This run uses the IHP SG13G2 PDK with a modified .lib file. The gates' delay, capacitance and power values were changed, so the results differ from those of the original IHP SG13G2. The other PDK files (.lef, .gds, wire RC) are unchanged.

[config.mk]
export PLATFORM = ihp-sg13g2
export DESIGN_NAME = addsub_accum
export DESIGN_NICKNAME = d
export VERILOG_FILES = /design/src/rtl/addsub_accum.sv
export SDC_FILE = /design/constraint.sdc
export NUM_CORES = 1
export LEC_CHECK = 0
export ABC_AREA = 1
export ABC_CLOCK_PERIOD_IN_PS = 1600
export BUFFER_PORTS_ARGS = -buffer_cell sg13g2_buf_2
export CORE_MARGIN = 24
export CORE_UTILIZATION = 35
export CTS_CLUSTER_DIAMETER = 150
export DETAILED_ROUTE_END_ITERATION = 7
export GPL_TIMING_DRIVEN = 0
export LIB_FILES = /design/modified/sg13g2_stdcell_typ_1p20V_25C.lib
export PLACE_DENSITY = 0.59
export SYNTH_ARGS = -nofsm -noshare
export SYNTH_HDL_FRONTEND = slang
export SYNTH_SLANG_ARGS = --single-unit
[constraint.sdc]
create_clock -name clk -period 1.6 [get_ports clk]
set_clock_uncertainty 0.2 [all_clocks]
set_input_delay 0 -clock clk [delete_from_list [all_inputs] [get_ports clk]]
set_output_delay 0 -clock clk [all_outputs]
set_load 0.1 [all_outputs]
[src/rtl/addsub_accum.sv]
// Registered add/subtract accumulator with wrap or saturate/reject modes.
// Results and flags leave through a one-entry valid/ready output stage.
module addsub_accum #(
    parameter int unsigned      WIDTH   = 8,
    parameter logic [WIDTH-1:0] MAX_VAL = {WIDTH{1'b1}}
) (
    input  logic             clk,
    input  logic             rst_n,
    input  logic             in_valid,
    output logic             in_ready,
    input  logic [1:0]       op,
    input  logic [WIDTH-1:0] operand,
    input  logic             sat,
    output logic             out_valid,
    input  logic             out_ready,
    output logic [WIDTH-1:0] acc,
    output logic             carry_borrow,
    output logic             clamp,
    output logic             reject,
    output logic             zero
);

    localparam logic [0:0] StEmpty = 1'b0;
    localparam logic [0:0] StFull  = 1'b1;

    localparam logic [1:0] OpLoad  = 2'b00;
    localparam logic [1:0] OpAdd   = 2'b01;
    localparam logic [1:0] OpSub   = 2'b10;
    localparam logic [1:0] OpClear = 2'b11;

    logic [0:0]       state_q, state_d;
    logic [WIDTH-1:0] acc_q, acc_d;
    logic             cb_q, cb_d;
    logic             clamp_q, clamp_d;
    logic             reject_q, reject_d;

    logic             accept;
    logic [WIDTH:0]   sum;
    logic [WIDTH-1:0] diff;
    logic             borrow;

    assign out_valid    = (state_q == StFull);
    assign in_ready     = rst_n & (~out_valid | out_ready);
    assign accept       = in_valid & in_ready;

    assign acc          = acc_q;
    assign carry_borrow = cb_q;
    assign clamp        = clamp_q;
    assign reject       = reject_q;
    assign zero         = (acc_q == '0);

    // Sum keeps the carry so saturation sees overflow past 2**WIDTH as well.
    assign sum    = {1'b0, acc_q} + {1'b0, operand};
    assign diff   = acc_q - operand;
    assign borrow = (operand > acc_q);

    always_comb begin
        acc_d    = acc_q;
        cb_d     = 1'b0;
        clamp_d  = 1'b0;
        reject_d = 1'b0;
        unique case (op)
            OpLoad: begin
                if (sat && (operand > MAX_VAL)) begin
                    acc_d   = MAX_VAL;
                    clamp_d = 1'b1;
                end else begin
                    acc_d = operand;
                end
            end
            OpAdd: begin
                cb_d = sum[WIDTH];
                if (sat && (sum > {1'b0, MAX_VAL})) begin
                    acc_d   = MAX_VAL;
                    clamp_d = 1'b1;
                end else begin
                    acc_d = sum[WIDTH-1:0];
                end
            end
            OpSub: begin
                cb_d = borrow;
                if (sat && borrow) begin
                    reject_d = 1'b1;
                end else begin
                    acc_d = diff;
                end
            end
            OpClear: begin
                acc_d = '0;
            end
        endcase
    end

    always_comb begin
        state_d = state_q;
        if (accept) begin
            state_d = StFull;
        end else if (out_ready) begin
            state_d = StEmpty;
        end
    end

    always_ff @(posedge clk) begin
        if (!rst_n) begin
            state_q  <= StEmpty;
            acc_q    <= '0;
            cb_q     <= 1'b0;
            clamp_q  <= 1'b0;
            reject_q <= 1'b0;
        end else begin
            state_q <= state_d;
            if (accept) begin
                acc_q    <= acc_d;
                cb_q     <= cb_d;
                clamp_q  <= clamp_d;
                reject_q <= reject_d;
            end
        end
    end

endmodule

[ihp-sg13g2_excerpts/config.mk]
# From ihp-sg13g2/config.mk (excerpt)
# The design's config.mk overrides what is set with ?=.
export DONT_USE_CELLS += \
sg13g2_lgcp_1 \
sg13g2_sighold \
sg13g2_slgcp_1 \
sg13g2_dfrbp_2
export IO_PLACER_V ?= Metal2
export IO_PLACER_H ?= Metal3
export CORE_MARGIN ?= 17.5
export PLACE_DENSITY ?= 0.65
export MIN_ROUTING_LAYER    ?= Metal2
export MAX_ROUTING_LAYER    ?= Metal5
[ihp-sg13g2_excerpts/tech.lef]
# From ihp-sg13g2/lef/sg13g2_tech.lef (excerpt)
LAYER Metal2
  TYPE ROUTING ;
  DIRECTION VERTICAL ;
  PITCH 0.48 ;
  WIDTH 0.20 ;
END Metal2
LAYER Metal3
  TYPE ROUTING ;
  DIRECTION HORIZONTAL ;
  PITCH 0.42 ;
  WIDTH 0.20 ;
END Metal3
LAYER Metal4
  TYPE ROUTING ;
  DIRECTION VERTICAL ;
  PITCH 0.48 ;
  WIDTH 0.20 ;
END Metal4
LAYER Metal5
  TYPE ROUTING ;
  DIRECTION HORIZONTAL ;
  PITCH 0.42 ;
  WIDTH 0.20 ;
END Metal5
# From ihp-sg13g2/lef/sg13g2_stdcell.lef (excerpt)
SITE CoreSite
  CLASS CORE ;
  SIZE 0.48 BY 3.78 ;
END CoreSite
[ihp-sg13g2_excerpts/setRC.tcl]
# From ihp-sg13g2/setRC.tcl (excerpt)
# Resistance in kohm and capacitance in pF, per um of wire. Final timing uses extracted values instead.
set_layer_rc -layer Metal2 -resistance 2.53519E-03 -capacitance 1.69121E-04
set_layer_rc -layer Metal3 -resistance 1.54329E-03 -capacitance 1.82832E-04
set_layer_rc -layer Metal4 -resistance 6.31424E-04 -capacitance 1.66454E-04
set_layer_rc -layer Metal5 -resistance 6.84051E-04 -capacitance 8.57431E-05
set_wire_rc -signal -resistance 2.07259E-03 -capacitance 1.73072E-04
set_wire_rc -clock -resistance 2.48603E-03 -capacitance 1.44812E-04
[ihp-sg13g2_excerpts/modified/cells.lib]
/* modified .lib: these are not the original PDK's values */
/* Excerpt of the modified library that the flow read. It holds, for a selection of cell families,
   the type with the most instances after synthesis of the first run. Some cells of the worst setup
   path after synthesis of the first run are included. Delay tables are given for some arcs of that
   path, cut to the rows and columns near its slews and loads. Further tables are examples, with
   their first few index points only. Everything else is left out. */
/* /design/modified/sg13g2_stdcell_typ_1p20V_25C.lib (modified) */
library (sg13g2_stdcell_typ_1p20V_25C) {
  delay_model : table_lookup;
  capacitive_load_unit (1,pf);
  leakage_power_unit : "1pW";
  time_unit : "1ns";
  voltage_unit : "1V";
  nom_voltage : 1.2;
  power_lut_template (POWER_7x7ds1) {
    variable_1 : input_transition_time;
    variable_2 : total_output_net_capacitance;
  }
  lu_table_template (TIMING_DELAY_7x7ds1) {
    variable_1 : input_net_transition;
    variable_2 : total_output_net_capacitance;
  }
  power_lut_template (passive_POWER_7x1ds1) {
    variable_1 : input_transition_time;
  }
  cell (sg13g2_a221oi_1) {
    area : 14.5152;
    cell_leakage_power : 310.976;
    pin (Y) {
      direction : "output";
      function : "!((A1*A2)+(B1*B2)+C1)";
      timing () {
        related_pin : "A1";
        timing_sense : negative_unate;
        timing_type : combinational;
        cell_rise (TIMING_DELAY_7x7ds1) {
          index_1 ("0.0186, 0.0966");
          index_2 ("0.001, 0.0234");
          values ( \
            "0.15271, 0.43951", \
            "0.193246, 0.483054" \
          );
        }
      }
    }
    pin (A1) {
      direction : "input";
      capacitance : 0.00293688;
    }
    pin (A2) {
      direction : "input";
      capacitance : 0.00297245;
    }
    pin (B1) {
      direction : "input";
      capacitance : 0.00289528;
    }
    pin (B2) {
      direction : "input";
      capacitance : 0.00299038;
    }
    pin (C1) {
      direction : "input";
      capacitance : 0.00282734;
    }
  }
  cell (sg13g2_and2_1) {
    area : 9.072;
    cell_leakage_power : 188.526;
    pin (X) {
      direction : "output";
      function : "(A*B)";
      timing () {
        related_pin : "A";
        timing_sense : positive_unate;
        timing_type : combinational;
        cell_rise (TIMING_DELAY_7x7ds1) {
          index_1 ("0.0186, 0.0966, 0.174");
          index_2 ("0.001, 0.0234");
          values ( \
            "0.0616567, 0.125626", \
            "0.0915931, 0.156468", \
            "0.111238, 0.176881" \
          );
        }
      }
    }
    pin (A) {
      direction : "input";
      capacitance : 0.00167809;
    }
    pin (B) {
      direction : "input";
      capacitance : 0.00167384;
    }
  }
  cell (sg13g2_buf_8) {
    area : 23.5872;
    cell_leakage_power : 935.132;
    pin (X) {
      direction : "output";
      function : "A";
      timing () {
        related_pin : "A";
        timing_sense : positive_unate;
        timing_type : combinational;
        cell_rise (TIMING_DELAY_7x7ds1) {
          index_1 ("0.0186, 0.0966, 0.174");
          index_2 ("0.001, 0.1872, 0.312");
          values ( \
            "0.0737489, 0.169899, 0.227803", \
            "0.123656, 0.221357, 0.279065", \
            "0.156124, 0.256418, 0.314002" \
          );
        }
      }
    }
    pin (A) {
      direction : "input";
      capacitance : 0.00642433;
    }
  }
  cell (sg13g2_dfrbpq_1) {
    area : 48.9888;
    cell_leakage_power : 857.667;
    pin (Q) {
      direction : "output";
      function : "IQ";
      timing () {
        related_pin : "CLK";
        timing_sense : non_unate;
        timing_type : rising_edge;
        cell_fall (TIMING_DELAY_7x7ds1) {
          index_1 ("0.0186, 0.0966");
          index_2 ("0.0648, 0.108");
          values ( \
            "0.303868, 0.400418", \
            "0.342088, 0.438485" \
          );
        }
      }
    }
    pin (CLK) {
      direction : "input";
      capacitance : 0.00180029;
      internal_power () {
        rise_power (passive_POWER_7x1ds1) {
          index_1 ("0.0186, 0.0966, 0.174");
          values ( \
            "0.0117096, 0.0113001, 0.0113281" \
          );
        }
      }
    }
    pin (D) {
      direction : "input";
      capacitance : 0.000922753;
    }
    pin (RESET_B) {
      direction : "input";
      capacitance : 0.00330633;
    }
    ff (IQ,IQN) {
      clear : "RESET_B'";
      clocked_on : "CLK";
      next_state : "D";
    }
  }
  cell (sg13g2_inv_1) {
    area : 5.4432;
    cell_leakage_power : 102.065;
    pin (Y) {
      direction : "output";
      function : "!(A)";
      timing () {
        related_pin : "A";
        timing_sense : negative_unate;
        timing_type : combinational;
        cell_rise (TIMING_DELAY_7x7ds1) {
          index_1 ("0.0966, 0.174, 0.3294");
          index_2 ("0.001, 0.0234");
          values ( \
            "0.0362484, 0.115915", \
            "0.045008, 0.146537", \
            "0.0559195, 0.193909" \
          );
        }
      }
    }
    pin (A) {
      direction : "input";
      capacitance : 0.00272408;
    }
  }
  cell (sg13g2_nand2_1) {
    area : 7.2576;
    cell_leakage_power : 116.181;
    pin (Y) {
      direction : "output";
      function : "!(A*B)";
      internal_power () {
        related_pin : "B";
        rise_power (POWER_7x7ds1) {
          index_1 ("0.0186, 0.0966");
          index_2 ("0.001, 0.0234");
          values ( \
            "0.00149616, 0.00160932", \
            "0.00137915, 0.00150491" \
          );
        }
      }
    }
    pin (A) {
      direction : "input";
      capacitance : 0.00265506;
    }
    pin (B) {
      direction : "input";
      capacitance : 0.00273987;
    }
  }
  cell (sg13g2_nand4_1) {
    area : 10.8864;
    pin (Y) {
      direction : "output";
      function : "!(A*B*C*D)";
      timing () {
        related_pin : "B";
        timing_sense : negative_unate;
        timing_type : combinational;
        cell_fall (TIMING_DELAY_7x7ds1) {
          index_1 ("0.0186, 0.0966, 0.174");
          index_2 ("0.001, 0.0234, 0.039");
          values ( \
            "0.0747844, 0.261658, 0.390109", \
            "0.10196, 0.295286, 0.424367", \
            "0.121313, 0.327175, 0.457205" \
          );
        }
      }
    }
    pin (A) {
      direction : "input";
      capacitance : 0.00264135;
    }
    pin (B) {
      direction : "input";
      capacitance : 0.00276951;
    }
    pin (C) {
      direction : "input";
      capacitance : 0.00278674;
    }
    pin (D) {
      direction : "input";
      capacitance : 0.00275939;
    }
  }
  cell (sg13g2_nor2b_2) {
    area : 12.7008;
    cell_leakage_power : 269.408;
    pin (Y) {
      direction : "output";
      function : "!(A+!B_N)";
      internal_power () {
        related_pin : "B_N";
        rise_power (POWER_7x7ds1) {
          index_1 ("0.0186, 0.0966, 0.174");
          index_2 ("0.001, 0.0468, 0.078");
          values ( \
            "0.00833955, 0.00881416, 0.00879525", \
            "0.00820346, 0.00866074, 0.00866509", \
            "0.00814452, 0.00861012, 0.00860972" \
          );
        }
      }
    }
    pin (A) {
      direction : "input";
      capacitance : 0.00431045;
    }
    pin (B_N) {
      direction : "input";
      capacitance : 0.00203716;
    }
  }
  cell (sg13g2_nor4_1) {
    area : 10.8864;
    pin (Y) {
      direction : "output";
      function : "!(A+B+C+D)";
      timing () {
        related_pin : "D";
        timing_sense : negative_unate;
        timing_type : combinational;
        cell_rise (TIMING_DELAY_7x7ds1) {
          index_1 ("0.0186, 0.0966, 0.174");
          index_2 ("0.0648, 0.108");
          values ( \
            "0.851935, 1.37401", \
            "0.880036, 1.40262", \
            "0.907814, 1.43092" \
          );
        }
      }
    }
    pin (A) {
      direction : "input";
      capacitance : 0.00226993;
    }
    pin (B) {
      direction : "input";
      capacitance : 0.00228228;
    }
    pin (C) {
      direction : "input";
      capacitance : 0.00225897;
    }
    pin (D) {
      direction : "input";
      capacitance : 0.00215277;
    }
  }
  cell (sg13g2_o21ai_1) {
    area : 9.072;
    cell_leakage_power : 236.817;
    pin (Y) {
      direction : "output";
      function : "!((A1+A2)*B1)";
      timing () {
        related_pin : "A1";
        timing_sense : negative_unate;
        timing_type : combinational;
        cell_rise (TIMING_DELAY_7x7ds1) {
          index_1 ("0.0186, 0.0966, 0.174");
          index_2 ("0.001, 0.0234, 0.039");
          values ( \
            "0.0842203, 0.28177, 0.41704", \
            "0.120139, 0.3226, 0.458227", \
            "0.143494, 0.357544, 0.493667" \
          );
        }
      }
    }
    pin (A1) {
      direction : "input";
      capacitance : 0.0032704;
    }
    pin (A2) {
      direction : "input";
      capacitance : 0.00324038;
    }
    pin (B1) {
      direction : "input";
      capacitance : 0.00311334;
    }
  }
  cell (sg13g2_tiehi) {
    area : 7.2576;
    cell_leakage_power : 119.616;
    pin (L_HI) {
      direction : "output";
      function : "1";
    }
  }
  cell (sg13g2_xnor2_1) {
    area : 14.5152;
    cell_leakage_power : 192.819;
    pin (Y) {
      direction : "output";
      function : "!(A^B)";
      timing () {
        related_pin : "A";
        timing_sense : non_unate;
        timing_type : combinational;
        cell_rise (TIMING_DELAY_7x7ds1) {
          index_1 ("0.0186, 0.0966, 0.174");
          index_2 ("0.001, 0.0234");
          values ( \
            "0.0777864, 0.266573", \
            "0.117171, 0.312574", \
            "0.141637, 0.352305" \
          );
        }
      }
    }
    pin (A) {
      direction : "input";
      capacitance : 0.00382282;
    }
    pin (B) {
      direction : "input";
      capacitance : 0.00346005;
    }
  }
}
(results with the modified .lib)
Word-level counts from Yosys, hierarchy flattened
Cells that the tools add are included.

Add/subtract/negate cells: 2. $lt $le $gt $ge: 2. Eq/ne operators: 4. Mux-type cells: 10. Bitwise logic cells: 4. Reduce and logical (&&, ||, !) cells: 6.

Operator list (count): $pmux W8 S4 (1); $mux W8 (2); $add A8 B8 Y9 (1); $gt A9 B8 Y1 const B (1); $gt A8 B8 Y1 (1); $logic_not A8 Y1 (1); $sub A8 B8 Y8 (1); $mux W1 (6); $eq A2 B2 Y1 const B (2); $and A1 B1 Y1 (2); $eq A2 B1 Y1 const B (1); $logic_and A1 B1 Y1 (2); $logic_not A2 Y1 (1); $ne A2 B2 Y1 const B (1); $pmux W1 S2 (1); $reduce_and A2 Y1 (1); $reduce_bool A2 Y1 (1); $not A1 Y1 (1); $or A1 B1 Y1 (1).

Register bits after elaboration: 12. Input bits: 15. Output and inout bits: 14. Word-level logic and storage cells: 33.

Logic depth before layout (Yosys ltp)
Gate-level depths: netlist of the first run.

Depth in word-level cells: 5. Gate-level depth with buffers: 22. Depth with buffers taken out: 22.

Worst setup path after synthesis of the first run
No wires, ideal clock.

Path type: register -> output. Start: register acc_q[7] (netlist: acc[7]). End: output port zero. Data arrival time: 1909 ps. Path slack: -509 ps. Cell stages (with the launch flop): 4. Cells stage by stage: dfrbpq_1 inv_1 nand4_1 nor4_1.

Cells in the longest elaborated chain, start to end: 1.

RTL lines: start: declaration (line 32) `logic [WIDTH-1:0] acc_q, acc_d;`; start signal: assignment (line 106) `acc_q <= '0;`; start signal: assignment (line 113) `acc_q <= acc_d;`; $logic_not A8 Y1 (line 50) `assign zero = (acc_q == '0);`; end: declaration (line 20) `output logic zero`.

No other way between the ends.

Final worst setup path of the first run
Start: register acc_q[1] (netlist: acc[1]). End: register acc_q[2] (netlist: acc[2]).

Cells in the longest elaborated chain, start to end: 5. Elaborated cells on any way between the ends: 11. Those cells by class: 2 x add/sub; 2 x order compare; 1 x eq/ne; 3 x mux; 3 x reduce/logical.

RTL lines: $add A8 B8 Y9 (line 53) `assign sum = {1'b0, acc_q} + {1'b0, operand};`; $gt A9 B8 Y1 (line 73) `if (sat && (sum > {1'b0, MAX_VAL})) begin`; $logic_and A1 B1 Y1 (line 73); $mux W8 (line 73); $pmux W8 S4 (line 62) `unique case (op)`.

Several ways; a longest one is shown, not always the timed one. The select of a mux whose other input is x is not followed. A chain may end at the register's enable or synchronous reset.

Use of the excerpt's cells after synthesis of the first run
Cells by type: nand2_1 (count 47, total area 341.1 µm²); nor2b_2 (count 24, total area 304.8 µm²); inv_1 (count 19, total area 103.4 µm²); dfrbpq_1 (count 12, total area 587.9 µm²); a221oi_1 (count 4, total area 58.1 µm²); and2_1 (count 4, total area 36.3 µm²); o21ai_1 (count 3, total area 27.2 µm²); buf_8 (count 2, total area 47.2 µm²); xnor2_1 (count 1, total area 14.5 µm²); nand4_1 (count 1, total area 10.9 µm²); nor4_1 (count 1, total area 10.9 µm²); tiehi (count 1, total area 7.3 µm²); types not in the excerpt (15) (count 84, total area 820.1 µm²); all cells (count 203, total area 2369.6 µm²).

Slew, load and delay along the worst setup path after synthesis of the first run
No wires, ideal clock.

Path type: register -> output. Clock arrival at the launching flip-flop: 0.0000 ns.

Arcs: dfrbpq_1 (arc CLK -> Q, edges rise -> fall, input transition 0.0000 ns, load capacitance 0.1053 pF, arc delay 0.3853 ns, arrival at the output 0.3853 ns); inv_1 (arc A -> Y, edges fall -> rise, input transition 0.3264 ns, load capacitance 0.0107 pF, arc delay 0.1150 ns, arrival at the output 0.5003 ns); nand4_1 (arc B -> Y, edges rise -> fall, input transition 0.0956 ns, load capacitance 0.0021 pF, arc delay 0.1110 ns, arrival at the output 0.6112 ns); nor4_1 (arc D -> Y, edges fall -> rise, input transition 0.0738 ns, load capacitance 0.1000 pF, arc delay 1.2975 ns, arrival at the output 1.9088 ns).

Data arrival time: 1.9088 ns. Data required time: 1.4000 ns. Path slack: -0.5088 ns.

(results with the modified .lib)
==> results.txt, run 1 <==
Among cell families on the critical path, the largest total delay comes from buffers and inverters. The all-layer global routing usage is 4.76%. For this run, the number of Yosys warnings is 1.

Once layout is done, the placed cells without fillers occupy 0.00352 mm2. The net total in the final layout came out at 344. The power per cell area came out at 298 mW/mm2. The worst hold path terminates at acc[3]$_SDFFE_PN0P_.

The final period utilization is 121%. The reg2reg setup slack is -0.33 ns. The flow ran to the end, but the final reports show violations. The worst hold path begins at operand[3]. The via count of the first global-routing pass came out at 1552.

STA classifies the critical path endpoint as a flip-flop. The synthesized design contains 12 register bits. During tapcell insertion the tool placed 0 well taps. Compared with the post-synthesis result, the final layout area differs by 48.7%. Routability-driven placement finished with a final weighted congestion of 0.493.

In this run, CTS created clock tree buffers numbering 3. The final number of hold-violating endpoints is 0. After floorplanning, the core was sized to cover 0.00652 mm2. The post-CTS clock slew at the launch and capture registers of the worst setup and hold paths came out at 0.06 ns. The row count is 21. The initial standard-cell utilization of the core came out at 36.4%. The synthesized design devotes to its leading area cell type 24.8% of total area.

The height of the chip came out at 130 um. The first-pass iteration count of the detailed router came out at 4. The Metal3 wire length came out at 2320 um. In the final routing, the length of wire on Metal2 measures 3490 um. Summed over all nets, the half-perimeter wirelength after detailed placement is 3840 um.

The minimum setup slack in the final design came out at -0.334 ns. The worst hold path passes through 5 cells. The width of the die came out at 130 um. Port buffering added 28 buffers.

The number of max-fanout violations in the final report was 0. The first routing iteration left 220 violations. In this run the count of I/O pins placed on the die edge is 29. The cell that appears most often on the critical path is buf_1. The achievable clock frequency is 517 MHz. The max-cap check violation count came out at 0. The first global-routing pass estimated 9400 um of wire.

Hold is met by 0.0125 ns. The min-delay analysis places its worst path in the category in -> reg. Dividing the detail-routed wire length by the instance count gives 18.4 um. The startpoint of the most critical register-to-register path is acc[1]$_SDFFE_PN0P_. The die area is 0.0170 mm2. The count of buffer and inverter cells on the critical path came out at 8. The cell chosen for the clock root is buf_4. TritonCTS built the clock tree. The worst-path maximum fanout came out at 4.

The vias per cell came out at 4.92. The Metal3 layer usage reported by global route came out at 6.95%. The via count came out at 1615. The H-tree depth reported by CTS came out at 1. The combined area of all synthesized cells is 0.00237 mm2. For this run, the slowest stage of the critical path takes 0.21 ns. Traced cell by cell, the critical path runs through nand2_2 > inv_4 > nor3_2 > nor2_2 > buf_1 > buf_1 > buf_1 > buf_1 > buf_1 > buf_1 > buf_1 > nand2_1 > a221oi_1 > nor2b_2 > nand2_2 > nor2b_2. The max-slew headroom at the worst pin came out at 88.4%.

Setup repair after global routing could not meet its margin everywhere. Summed over all cells, the static leakage comes to 389 nW. After detailed routing, the number of remaining DRC violations is 0. The synthesized design spends more area on one cell type than any other, namely dfrbpq_1. The routed wire length came out at 6030 um. The worst-case vdd ir drop came out at 2350 uV. The critical path's slowest cell is dfrbpq_2.

The clock insertion delay at the later pin of the skew report is 0.23 ns. In the synthesized netlist, the number of instances is 203. The placed standard-cell area came out at 0.00277 mm2. The final antenna diode count came out at 0. The commonest non-fill, non-tap cell in the layout is buf_1. The share of the yosys chip area belonging to registers came out at 24.8%. The number of setup violations in the final report is 12. Global routing consumed, on the Metal2 layer, 12.7% of the routing resources. Summed over all nets, wire length on Metal4 after detailed routing comes to 225 um. The number of distinct library cells after synthesis came out at 27. The max-slew violation count came to 0. The top cell types in the final layout, fill and taps aside, are 75 x buf_1, 40 x nand2_1, 29 x buf_2, 26 x nor2b_2. Clock tree synthesis found a total of 12 sinks. The initial antenna violation count was 0. The average cell area after synthesis is 11.7 um2. The pin count of the biggest net entering global routing is 9. Yosys attributes the largest share of cell area to dfrbpq_1 25%, nand2_1 14%, nor2b_2 13%, nor2_2 6.4%, nor2_1 6.1%. The slew at the pin closest to its max-slew limit came out at 0.290 ns. The global routing stage identified its most utilized layer as Metal2. The number of cells on the worst reg-to-reg path came out at 16.

The critical path in this run is classified as reg -> reg. Data on the critical path arrives at its endpoint at 1.85 ns. Of the cells placed in the final design, the portion with a size suffix greater than 1 is 34.8%. The detail route stage leaves a number of antenna-violating nets equal to 0. The final reports fail on setup timing.

The required time of the critical path is 1.52 ns. The final critical path time including I/O delays and setup is 1.93 ns. STA classifies the critical path startpoint as a flip-flop. The longest clock path from root to sink contains 2 buffers. The sum of overflow across all layers after global routing came out at 0. The worst register-to-register path ends at acc[2]$_SDFFE_PN0P_. The fraction of Metal4 tracks used by global routing came out at 0.107%.
[worst min-delay path, stage by stage]
cell	delay (ns)
buf_2	0.09
a221oi_1	0.15
nand2_2	0.05
nor2_2	0.03
nor3_2	0.05
[state kept, by name (all words and copies together) (netlist names)]
register / count
acc: 8
carry_borrow: 1
clamp: 1
out_valid: 1
reject: 1
[stage by stage]
| stage | worst slack, ns | power [mW] | utilization (%) | TNS, ns | instances |
|---|---|---|---|---|---|
| 4_1_cts | -0.211 | 1.02 | 51.5 | -1.93 | 310 |
| 2_1_floorplan | -0.177 | 0.732 | - | -1.66 | 214 |
| 3_5_place_dp | -0.411 | 0.807 | 42.4 | -3.43 | 244 |
| 6_report | -0.334 | 1.05 | 54.1 | -2.80 | 328 |
| 5_1_grt | -0.455 | 1.11 | 54.1 | -4.87 | 328 |
| 3_3_place_gp | -0.214 | 0.804 | 42.2 | -1.89 | 242 |
[worst max path at each step]
stage	start	to	slack [ns]	cells after the start
finish	acc[1]$_SDFFE_PN0P_	acc[2]$_SDFFE_PN0P_	-0.33	16
global route	acc[0]$_SDFFE_PN0P_	acc[1]$_SDFFE_PN0P_	-0.46	20
CTS	acc[1]$_SDFFE_PN0P_	acc[1]$_SDFFE_PN0P_	-0.21	22
detailed placement	acc[1]$_SDFFE_PN0P_	acc[7]$_SDFFE_PN0P_	-0.41	23
global placement	acc[1]$_SDFFE_PN0P_	acc[1]$_SDFFE_PN0P_	-0.21	21
floorplan	acc[0]$_SDFFE_PN0P_	acc[1]$_SDFFE_PN0P_	-0.18	20
[timing repair]
action	4_1_cts	5_1_grt
gates resized for setup	9	9
setup buffers	57	18
pin swaps	2	9
endpoints found under the hold margin	12	0
endpoints found under the setup margin	10	11
hold buffers	6	0
[synthesized netlist by cell type (all sizes together)]
cell    count
nand2      54
tiehi       1
a22oi       1
nand2b      9
nor3       10
and2        4
nor4        2
o21ai       3
xnor2       1
a221oi      4
dfrbpq     12
nand4       1
nor2b      33
nand3b      3
nor2       34
inv        24
buf         2
nand3       2
a21oi       3
[report_power, final]
part | internal, mW | total, mW | switching [mW]
Clock | 0.0931 | 0.151 | 0.0575
Combinational | 0.199 | 0.431 | 0.232
Sequential | 0.457 | 0.468 | 0.0112
[layout make-up]
type	instances	area, um2
plain buffers	1	23.6
multi-input cells	164	1650
clock buffers	4	50.8
flip-flops and latches	12	597
inverters	24	147
fillers	397	2990
tie cells	12	87.1
repair buffers	111	967
[kinds of logic after synthesis]
| family | after synthesis | share of synthesized area, % |
|---|---|---|
| simple gates | 152 | 61.0 |
| compound gates | 11 | 5.43 |
| other cells | 1 | 0.306 |
| xor+xnor | 1 | 0.613 |
| buf+inv | 26 | 7.89 |
| flops | 12 | 24.8 |
[per-layer routing]
layer / vias to the layer above / part of all wire, %
Metal3: 49 / 38
Metal5: - / 0
Metal1: 877 / -
Metal4: 0 / 3.7
Metal2: 689 / 58
Note: power is estimated with default switching activity, not from simulation.
==> inputs of run 2 (changes only) <==
Settings changed: RECOVER_POWER set to 25.
(results with the modified .lib)
==> run 2 against run 1 <==
Against the previous run:
- the run still ends with setup timing unresolved
- fmax is essentially flat
- sequential share of layout area is essentially flat
- utilization shrank 0.084 points
- global-route usage is the same
- register-to-register slack is essentially flat
- largest power group unchanged
==> results.txt, run 2 (same netlist as run 1, synthesis figures left out) <==
The run finished, with violations left. The final reports fail on setup timing. The DRC violation count after routing came out at 0 (unchanged). The core utilization of the finished layout came to 54.0% (-0.084 points).

The via count of the first global-routing pass was 1552 (unchanged). The routed wire length per instance came out at 18.4 um (about the same). The worst-path maximum fanout is 4 (unchanged). The via count came out at 1615 (unchanged). The instance count after placement with tap cells included came out at 244 (unchanged). The growth of design area from synthesis to finish came out at 48.5%.

In this run the most used layer during global routing was Metal2. The final critical path time including I/O delays and setup was 1.93 ns (-0.000202 ns). The endpoint class of the critical path is a flip-flop. The multi-input gate area in the final layout came out at 0.00165 mm2 (unchanged). The initial standard-cell utilization of the core came to 36.4% (unchanged). The max-slew headroom at the worst pin is 77.9% (-11 points). The width of the die came to 130 um (unchanged). The hold path startpoint is operand[3].

The achievable clock frequency came out at 517 MHz (about the same). The post-route worst hold slack came to 0.0123 ns (-0.000206 ns). The pin count of the biggest net entering global routing came out at 9 (unchanged).

The weighted congestion at the end of routability-driven global placement is 0.493 (unchanged). The slowest stage of the critical path is the dfrbpq_2 cell. The vias per cell is 4.92 (unchanged).

The total power came out at 1.05 mW (about the same). The wire length of the first global-routing pass is 9400 um (unchanged). In this run the critical register-to-register path is launched from acc[1]$_SDFFE_PN0P_. The leakage power of the design came out at 389 nW (+0.12%). The Metal2 track demand over resource is 12.7% (unchanged).

The fraction of final layout cells with drive strength greater than 1 is 33.8% (-0.91 points). The worst-case vdd ir drop was 2350 uV (+0.18%). The number of setup violations in the final report was 12 (unchanged).

The sum of overflow across all layers after global routing came out at 0 (unchanged). The first-pass iteration count of the detailed router is 4 (unchanged). The max-cap check violation count came out at 0 (unchanged). The flip-flop count of the largest register, all copies and words added is 8 (unchanged).

The post-CTS clock slew at the launch and capture registers of the worst setup and hold paths was 0.06 ns (about the same). The Metal3 layer usage reported by global route came out at 6.95% (unchanged). The worst register-to-register path ends at acc[2]$_SDFFE_PN0P_. The number of sinks on the clock net is 12 (unchanged). The reg2reg setup slack was -0.33 ns (about the same). The library cells used most frequently in the layout, excluding fill and tap cells, are 78 x buf_1, 40 x nand2_1, 26 x nor2b_2, 26 x buf_2. The worst setup path is of the reg -> reg kind. The routed wire length came out at 6030 um (about the same). The initial antenna violation count came to 0 (unchanged). The placeable core region is 0.00652 mm2 (unchanged).

The number of antenna-violating nets in the routed design is 0 (unchanged). The die area came out at 0.0170 mm2 (unchanged). The number of tap cells inserted came out at 0 (unchanged). Setup repair after global routing could not meet its margin everywhere. The path class of the tightest hold or removal check is in -> reg. The maximum buffer depth of the clock tree came out at 2 (unchanged). The footprint of the flip-flops and latches came to 597 um2 (unchanged).

The fraction of Metal4 tracks used by global routing is 0.107% (unchanged). Traced cell by cell, the critical path runs through nand2_2 > inv_4 > nor3_2 > nor2_2 > buf_1 > buf_1 > buf_1 > buf_1 > buf_1 > buf_1 > buf_1 > nand2_1 > a221oi_1 > nor2b_2 > nand2_2 > nor2b_2. The max-slew violation count is 0 (unchanged). The setup TNS came out at -2.74 ns (+0.0642 ns). The TritonCTS buffer count came out at 3 (unchanged). The number of cells on the worst hold path came out at 5 (unchanged). The all-layer global routing usage came out at 4.76% (unchanged). The number of buffers inserted by port buffering is 28 (unchanged). The required time of the critical path came out at 1.52 ns (about the same). The minimum setup slack in the final design came out at -0.334 ns (+0.000202 ns). The final number of hold-violating endpoints came out at 0 (unchanged). The path with the worst hold slack has its endpoint at acc[3]$_SDFFE_PN0P_.

The H-tree depth reported by CTS is 1 (unchanged). The count of filler cells inserted in the layout is 398 (+0.25%). The arrival time of data at the critical path endpoint is 1.85 ns (about the same). The largest incremental delay on the critical path came out at 0.21 ns (about the same). The number of max-fanout violations in the final report is 0 (unchanged). The I/O pin total is 29 (unchanged). In this run the clock root is driven by a buf_4. The final period utilization is 121% (about the same). The power per cell area is 298 mW/mm2 (about the same). The startpoint type of the worst setup path is a flip-flop.

The number of cells on the worst reg-to-reg path came out at 16 (unchanged). The commonest non-fill, non-tap cell in the layout is buf_1. The cell with the most instances on the worst path is buf_1. The CTS tree is done.

The placed wire-length estimate after detailed placement was 3840 um (unchanged). The row count is 21 (unchanged). The clock insertion delay at the later pin of the skew report was 0.23 ns (about the same). The height of the chip came out at 130 um (unchanged). The slew at the pin closest to its max-slew limit is 0.555 ns (+0.264 ns).

The final antenna diode count is 0 (unchanged). The net total in the final layout came out at 344 (unchanged). The count of placed standard cells in the final layout, fillers left out is 328 (unchanged). The number of DRC violations after detailed-routing iteration 0 came out at 221 (+0.45%).
run 2: final cells by class:
type	count	share of cell area (%)
buffer	1	0.670
clock buffer	4	1.44
inverter	24	4.18
multi-input combinational	164	46.9
sequential	12	17.0
tie	12	2.48
timing repair buffer	111	27.3
run 2: worst max-delay path, delay by kind of cell, from the launching register on:
family,cells,cell delay (ns)
AO/OA/AOI/OAI,1,0.20
buffers and inverters,8,0.69
flip-flops,1,0.21
AND/OR/NAND/NOR,7,0.52
run 2: report_power, final:
| part | switching (mW) | internal (mW) |
|---|---|---|
| clock network | 0.0580 | 0.0931 |
| logic | 0.232 | 0.198 |
| registers | 0.0112 | 0.456 |
| total | 0.301 | 0.748 |
run 2: worst max path at each step:
stage                              startpoint             endpoint  slack (ns)
after floorplan           acc[0]$_SDFFE_PN0P_  acc[1]$_SDFFE_PN0P_       -0.18
after global placement    acc[1]$_SDFFE_PN0P_  acc[1]$_SDFFE_PN0P_       -0.21
after detailed placement  acc[1]$_SDFFE_PN0P_  acc[7]$_SDFFE_PN0P_       -0.41
after CTS                 acc[1]$_SDFFE_PN0P_  acc[1]$_SDFFE_PN0P_       -0.21
after global routing      acc[0]$_SDFFE_PN0P_  acc[1]$_SDFFE_PN0P_       -0.46
final                     acc[1]$_SDFFE_PN0P_  acc[2]$_SDFFE_PN0P_       -0.33
run 2: metrics by stage:
| stage | instance area [um2] | setup WS, ns |
|---|---|---|
| after floorplan | 2500 | -0.177 |
| after global placement | 2750 | -0.214 |
| after detailed placement | 2770 | -0.411 |
| after CTS | 3360 | -0.211 |
| after global routing | 3520 | -0.455 |
| final | 3520 | -0.334 |
run 2: metal layers:
layer	wire length, um	up-vias
Metal4	265	0
Metal3	2320	52
Metal1	-	877
Metal5	0	-
Metal2	3440	686
run 2: what timing repair did:
item                                   in CTS  in global routing
setup buffers                              57                 18
gates resized for setup                     9                  9
setup endpoints to repair                  10                 11
hold buffers                                6                  0
pin swaps                                   2                  9
endpoints found under the hold margin      12                  0
==> inputs of run 3 (changes only) <==
Settings changed: ABC_CLOCK_PERIOD_IN_PS 1600 to 2160, PLACE_DENSITY 0.59 to 0.57.
Clock period 1.6 ns to 2.16 ns, I/O delays scaled along.
(results with the modified .lib)
==> run 3 against run 2 <==
Against the previous run:
- the flow now finishes without violations
- fmax decreased by 1.6%
- sequential share of layout area up 3.6 points
- highest routed layer unchanged
- largest power group unchanged
- routed wire length down 23%
==> results.txt, run 3 (same netlist as run 1, synthesis figures left out) <==
The weighted congestion at the end of routability-driven global placement came out at 0.504 (+2.3%). The initial antenna violation count came out at 0 (unchanged). The number of cells on the worst hold path came out at 5 (unchanged). The capturing instance or port of the critical path is acc[7]$_SDFFE_PN0P_. The instance count after placement with tap cells included is 244 (unchanged). The post-route worst hold slack is 0.00739 ns (-0.00487 ns). The flip-flop count of the largest register, all copies and words added came out at 8 (unchanged). The required time of the critical path came out at 2.07 ns (+0.55 ns). The worst setup path is captured at a flip-flop.

The number of DRC violations after detailed-routing iteration 0 came out at 51 (-77%). The number of buffers inserted by port buffering came out at 28 (unchanged). The routed wire length per instance came out at 18.3 um (-0.40%). The pin count of the biggest net entering global routing was 9 (unchanged). The vias per cell is 4.82 (-2.1%). The core utilization of the finished layout is 44.1% (-9.9 points). The final period utilization came out at 90.9% (-30 points). The fraction of final layout cells with drive strength greater than 1 came out at 33.9% (about the same). The CTS tree is done. The row count is 21 (unchanged).

The I/O pin total came out at 29 (unchanged). The net total in the final layout is 271 (-21%). The switching power of the nets is 0.194 mW (-35%).

The wire length the detailed router placed on Metal2 is 2440 um (-29%). The achievable clock frequency came out at 509 MHz (-1.6%). From synthesis to final layout, the design area changed by 21.3%. The power per cell area is 241 mW/mm2 (-19%). The number of setup violations in the final report came out at 0 (-12). The critical path's slowest cell is dfrbpq_1. The die area is 0.0170 mm2 (unchanged). The cell internal power dissipation was 0.499 mW (-33%). The setup TNS was 0 ns (+2.74 ns). The height of the chip came out at 130 um (unchanged).

The final number of hold-violating endpoints is 0 (unchanged). The proportion of total power due to net switching is 28.0% (-0.68 points). The all-layer global routing usage is 3.75% (-1.0 points).

The worst register-to-register path ends at acc[7]$_SDFFE_PN0P_. The total setup buffers inserted after CTS is 0 (-100%). The via count came to 1225 (-24%). The reg2reg setup slack came to 0.20 ns (+0.53 ns). The routed wire length came out at 4650 um (-23%). The sum of overflow across all layers after global routing is 0 (unchanged). The max-cap check violation count came out at 0 (unchanged). The final instance area is 0.00287 mm2 (-18%). The minimum setup slack in the final design came out at 0.196 ns (+0.529 ns). The DRC violation count after routing is 0 (unchanged). The routed wire length on Metal4 came to 7 um (-97%).

The clock insertion delay at the later pin of the skew report is 0.22 ns (about the same). The width of the die came to 130 um (unchanged). The max-slew violation count is 0 (unchanged).

Setup repair after global routing left no endpoint under its margin. The Metal3 wire length is 2200 um (-5.0%). The number of max-fanout violations in the final report is 0 (unchanged). The via count of the first global-routing pass is 1263 (-19%). The cell with the most instances on the worst path is nor2b_2.

In this run the worst setup path begins at acc[0]$_SDFFE_PN0P_. The number of antenna-violating nets in the routed design came out at 0 (unchanged). The cell chosen for the clock root is buf_4.

The post-CTS clock slew at the launch and capture registers of the worst setup and hold paths came out at 0.05 ns (about the same). The part of the total power dissipated in the clock network is 14.4% (about the same). The worst setup path is of the reg -> reg kind. The maximum buffer depth of the clock tree came out at 2 (unchanged). The placed standard-cell area was 0.00272 mm2 (-1.7%). The worst-case vdd ir drop came out at 1950 uV (-17%). The largest incremental delay on the critical path was 0.23 ns (+0.02 ns). Walking the worst path, the cells encountered are inv_2 > nand2_1 > nor2b_2 > nor2b_2 > nor2b_2 > nor2b_2 > nor2b_2 > nor2b_2 > nor2b_2 > nor2b_2 > nor2b_2 > nor2b_2 > nor2b_2 > nor2b_2 > nor2b_2 > nor4_2 > nor2b_2 > buf_8 > buf_4 > nand2_1 > nor2b_1 > nor2_2.

The placeable core region is 0.00652 mm2 (unchanged). The initial standard-cell utilization of the core came out at 36.4% (unchanged). The library cell used most frequently in the layout, excluding fill and tap cells, is nand2_1. The number of tap cells inserted came to 0 (unchanged).

The pre-CTS setup slack came out at 0.0545 ns (+0.465 ns). The arrival time of data at the critical path endpoint is 1.88 ns (+0.03 ns). The placed wire-length estimate after detailed placement came to 3850 um (+0.18%). The number of cells on the worst reg-to-reg path came out at 22 (+6). The total power is 0.694 mW (-34%). The slew at the pin closest to its max-slew limit was 0.564 ns (+0.00958 ns).

The final antenna diode count came out at 0 (unchanged). The combinational cell fraction of total power is 35.8% (-5.2 points). The TritonCTS buffer count came to 3 (unchanged).

The leakage power of the design came out at 462 nW (+19%). The number of sinks on the clock net came to 12 (unchanged). The H-tree depth reported by CTS is 1 (unchanged). The path class of the tightest hold or removal check is in -> reg. In this run the critical register-to-register path is launched from acc[0]$_SDFFE_PN0P_. The max-slew headroom at the worst pin is 77.5% (-0.38 points). The first-pass iteration count of the detailed router came out at 4 (unchanged).

The startpoint type of the worst setup path is a flip-flop. The count of placed standard cells in the final layout, fillers left out came out at 254 (-23%). The final critical path time including I/O delays and setup came out at 1.96 ns (+0.0305 ns).

The part of the power in registers came out at 49.8% (+5.2 points). The library cells used most frequently in the layout, excluding fill and tap cells, are 47 x nand2_1, 24 x nor2b_2, 22 x buf_2, 20 x nor2_1, 19 x inv_1. The wire length of the first global-routing pass is 7380 um (-22%). The worst-path maximum fanout is 8 (+4). The flow ran to the end, and the final reports show no timing, DRC or antenna violations.
run 3: per-layer routing:
| layer | vias to the layer above | global-route usage [%] | share of wire [%] |
|---|---|---|---|
| Metal2 | 490 | 8.48 | 52 |
| Metal3 | 4 | 6.68 | 47 |
| Metal4 | 0 | 0 | 0.15 |
| Metal5 | - | 0 | 0 |
| Metal1 | 731 | - | - |
run 3: cell type report:
class / count / area [um2]
Fill cell: 449 / 3640
Tie cell: 12 / 87.1
Multi-Input combinational cell: 164 / 1590
Sequential cell: 12 / 590
Buffer: 2 / 47.2
Clock buffer: 3 / 43.5
Inverter: 24 / 140
Timing Repair Buffer: 37 / 379
run 3: critical path: cells and delay by family, from the launching register on:
kind                   cells  cell delay [ns]
buffers and inverters      3             0.30
and+or+nand+nor           19             1.11
DFF                        1             0.23
run 3: power groups by stage:
stage                     clock (mW)  combinational, mW  sequential [mW]
after floorplan                    0              0.138            0.399
after global placement             0              0.240            0.350
after detailed placement           0              0.242            0.350
after CTS                      0.104              0.252            0.345
after global routing           0.111              0.271            0.347
final                          0.100              0.248            0.345
run 3: worst min path at each step:
stage,start,endpoint,slack [ns]
global route,operand[0],acc[0]$_SDFFE_PN0P_,0.03
CTS,operand[3],acc[3]$_SDFFE_PN0P_,0.02
detailed placement,out_ready,out_valid$_SDFFE_PN0P_,0.06
global placement,out_ready,out_valid$_SDFFE_PN0P_,0.06
floorplan,rst_n,reject$_SDFFE_PN0P_,-0.06
finish,operand[3],acc[3]$_SDFFE_PN0P_,0.007
run 3: timing repair:
| action | 4_1_cts | 5_1_grt |
|---|---|---|
| resized for setup | 0 | 3 |
| endpoints found under the hold margin | 12 | 0 |
| hold buffers | 7 | 0 |
| setup endpoints to repair | 0 | 8 |
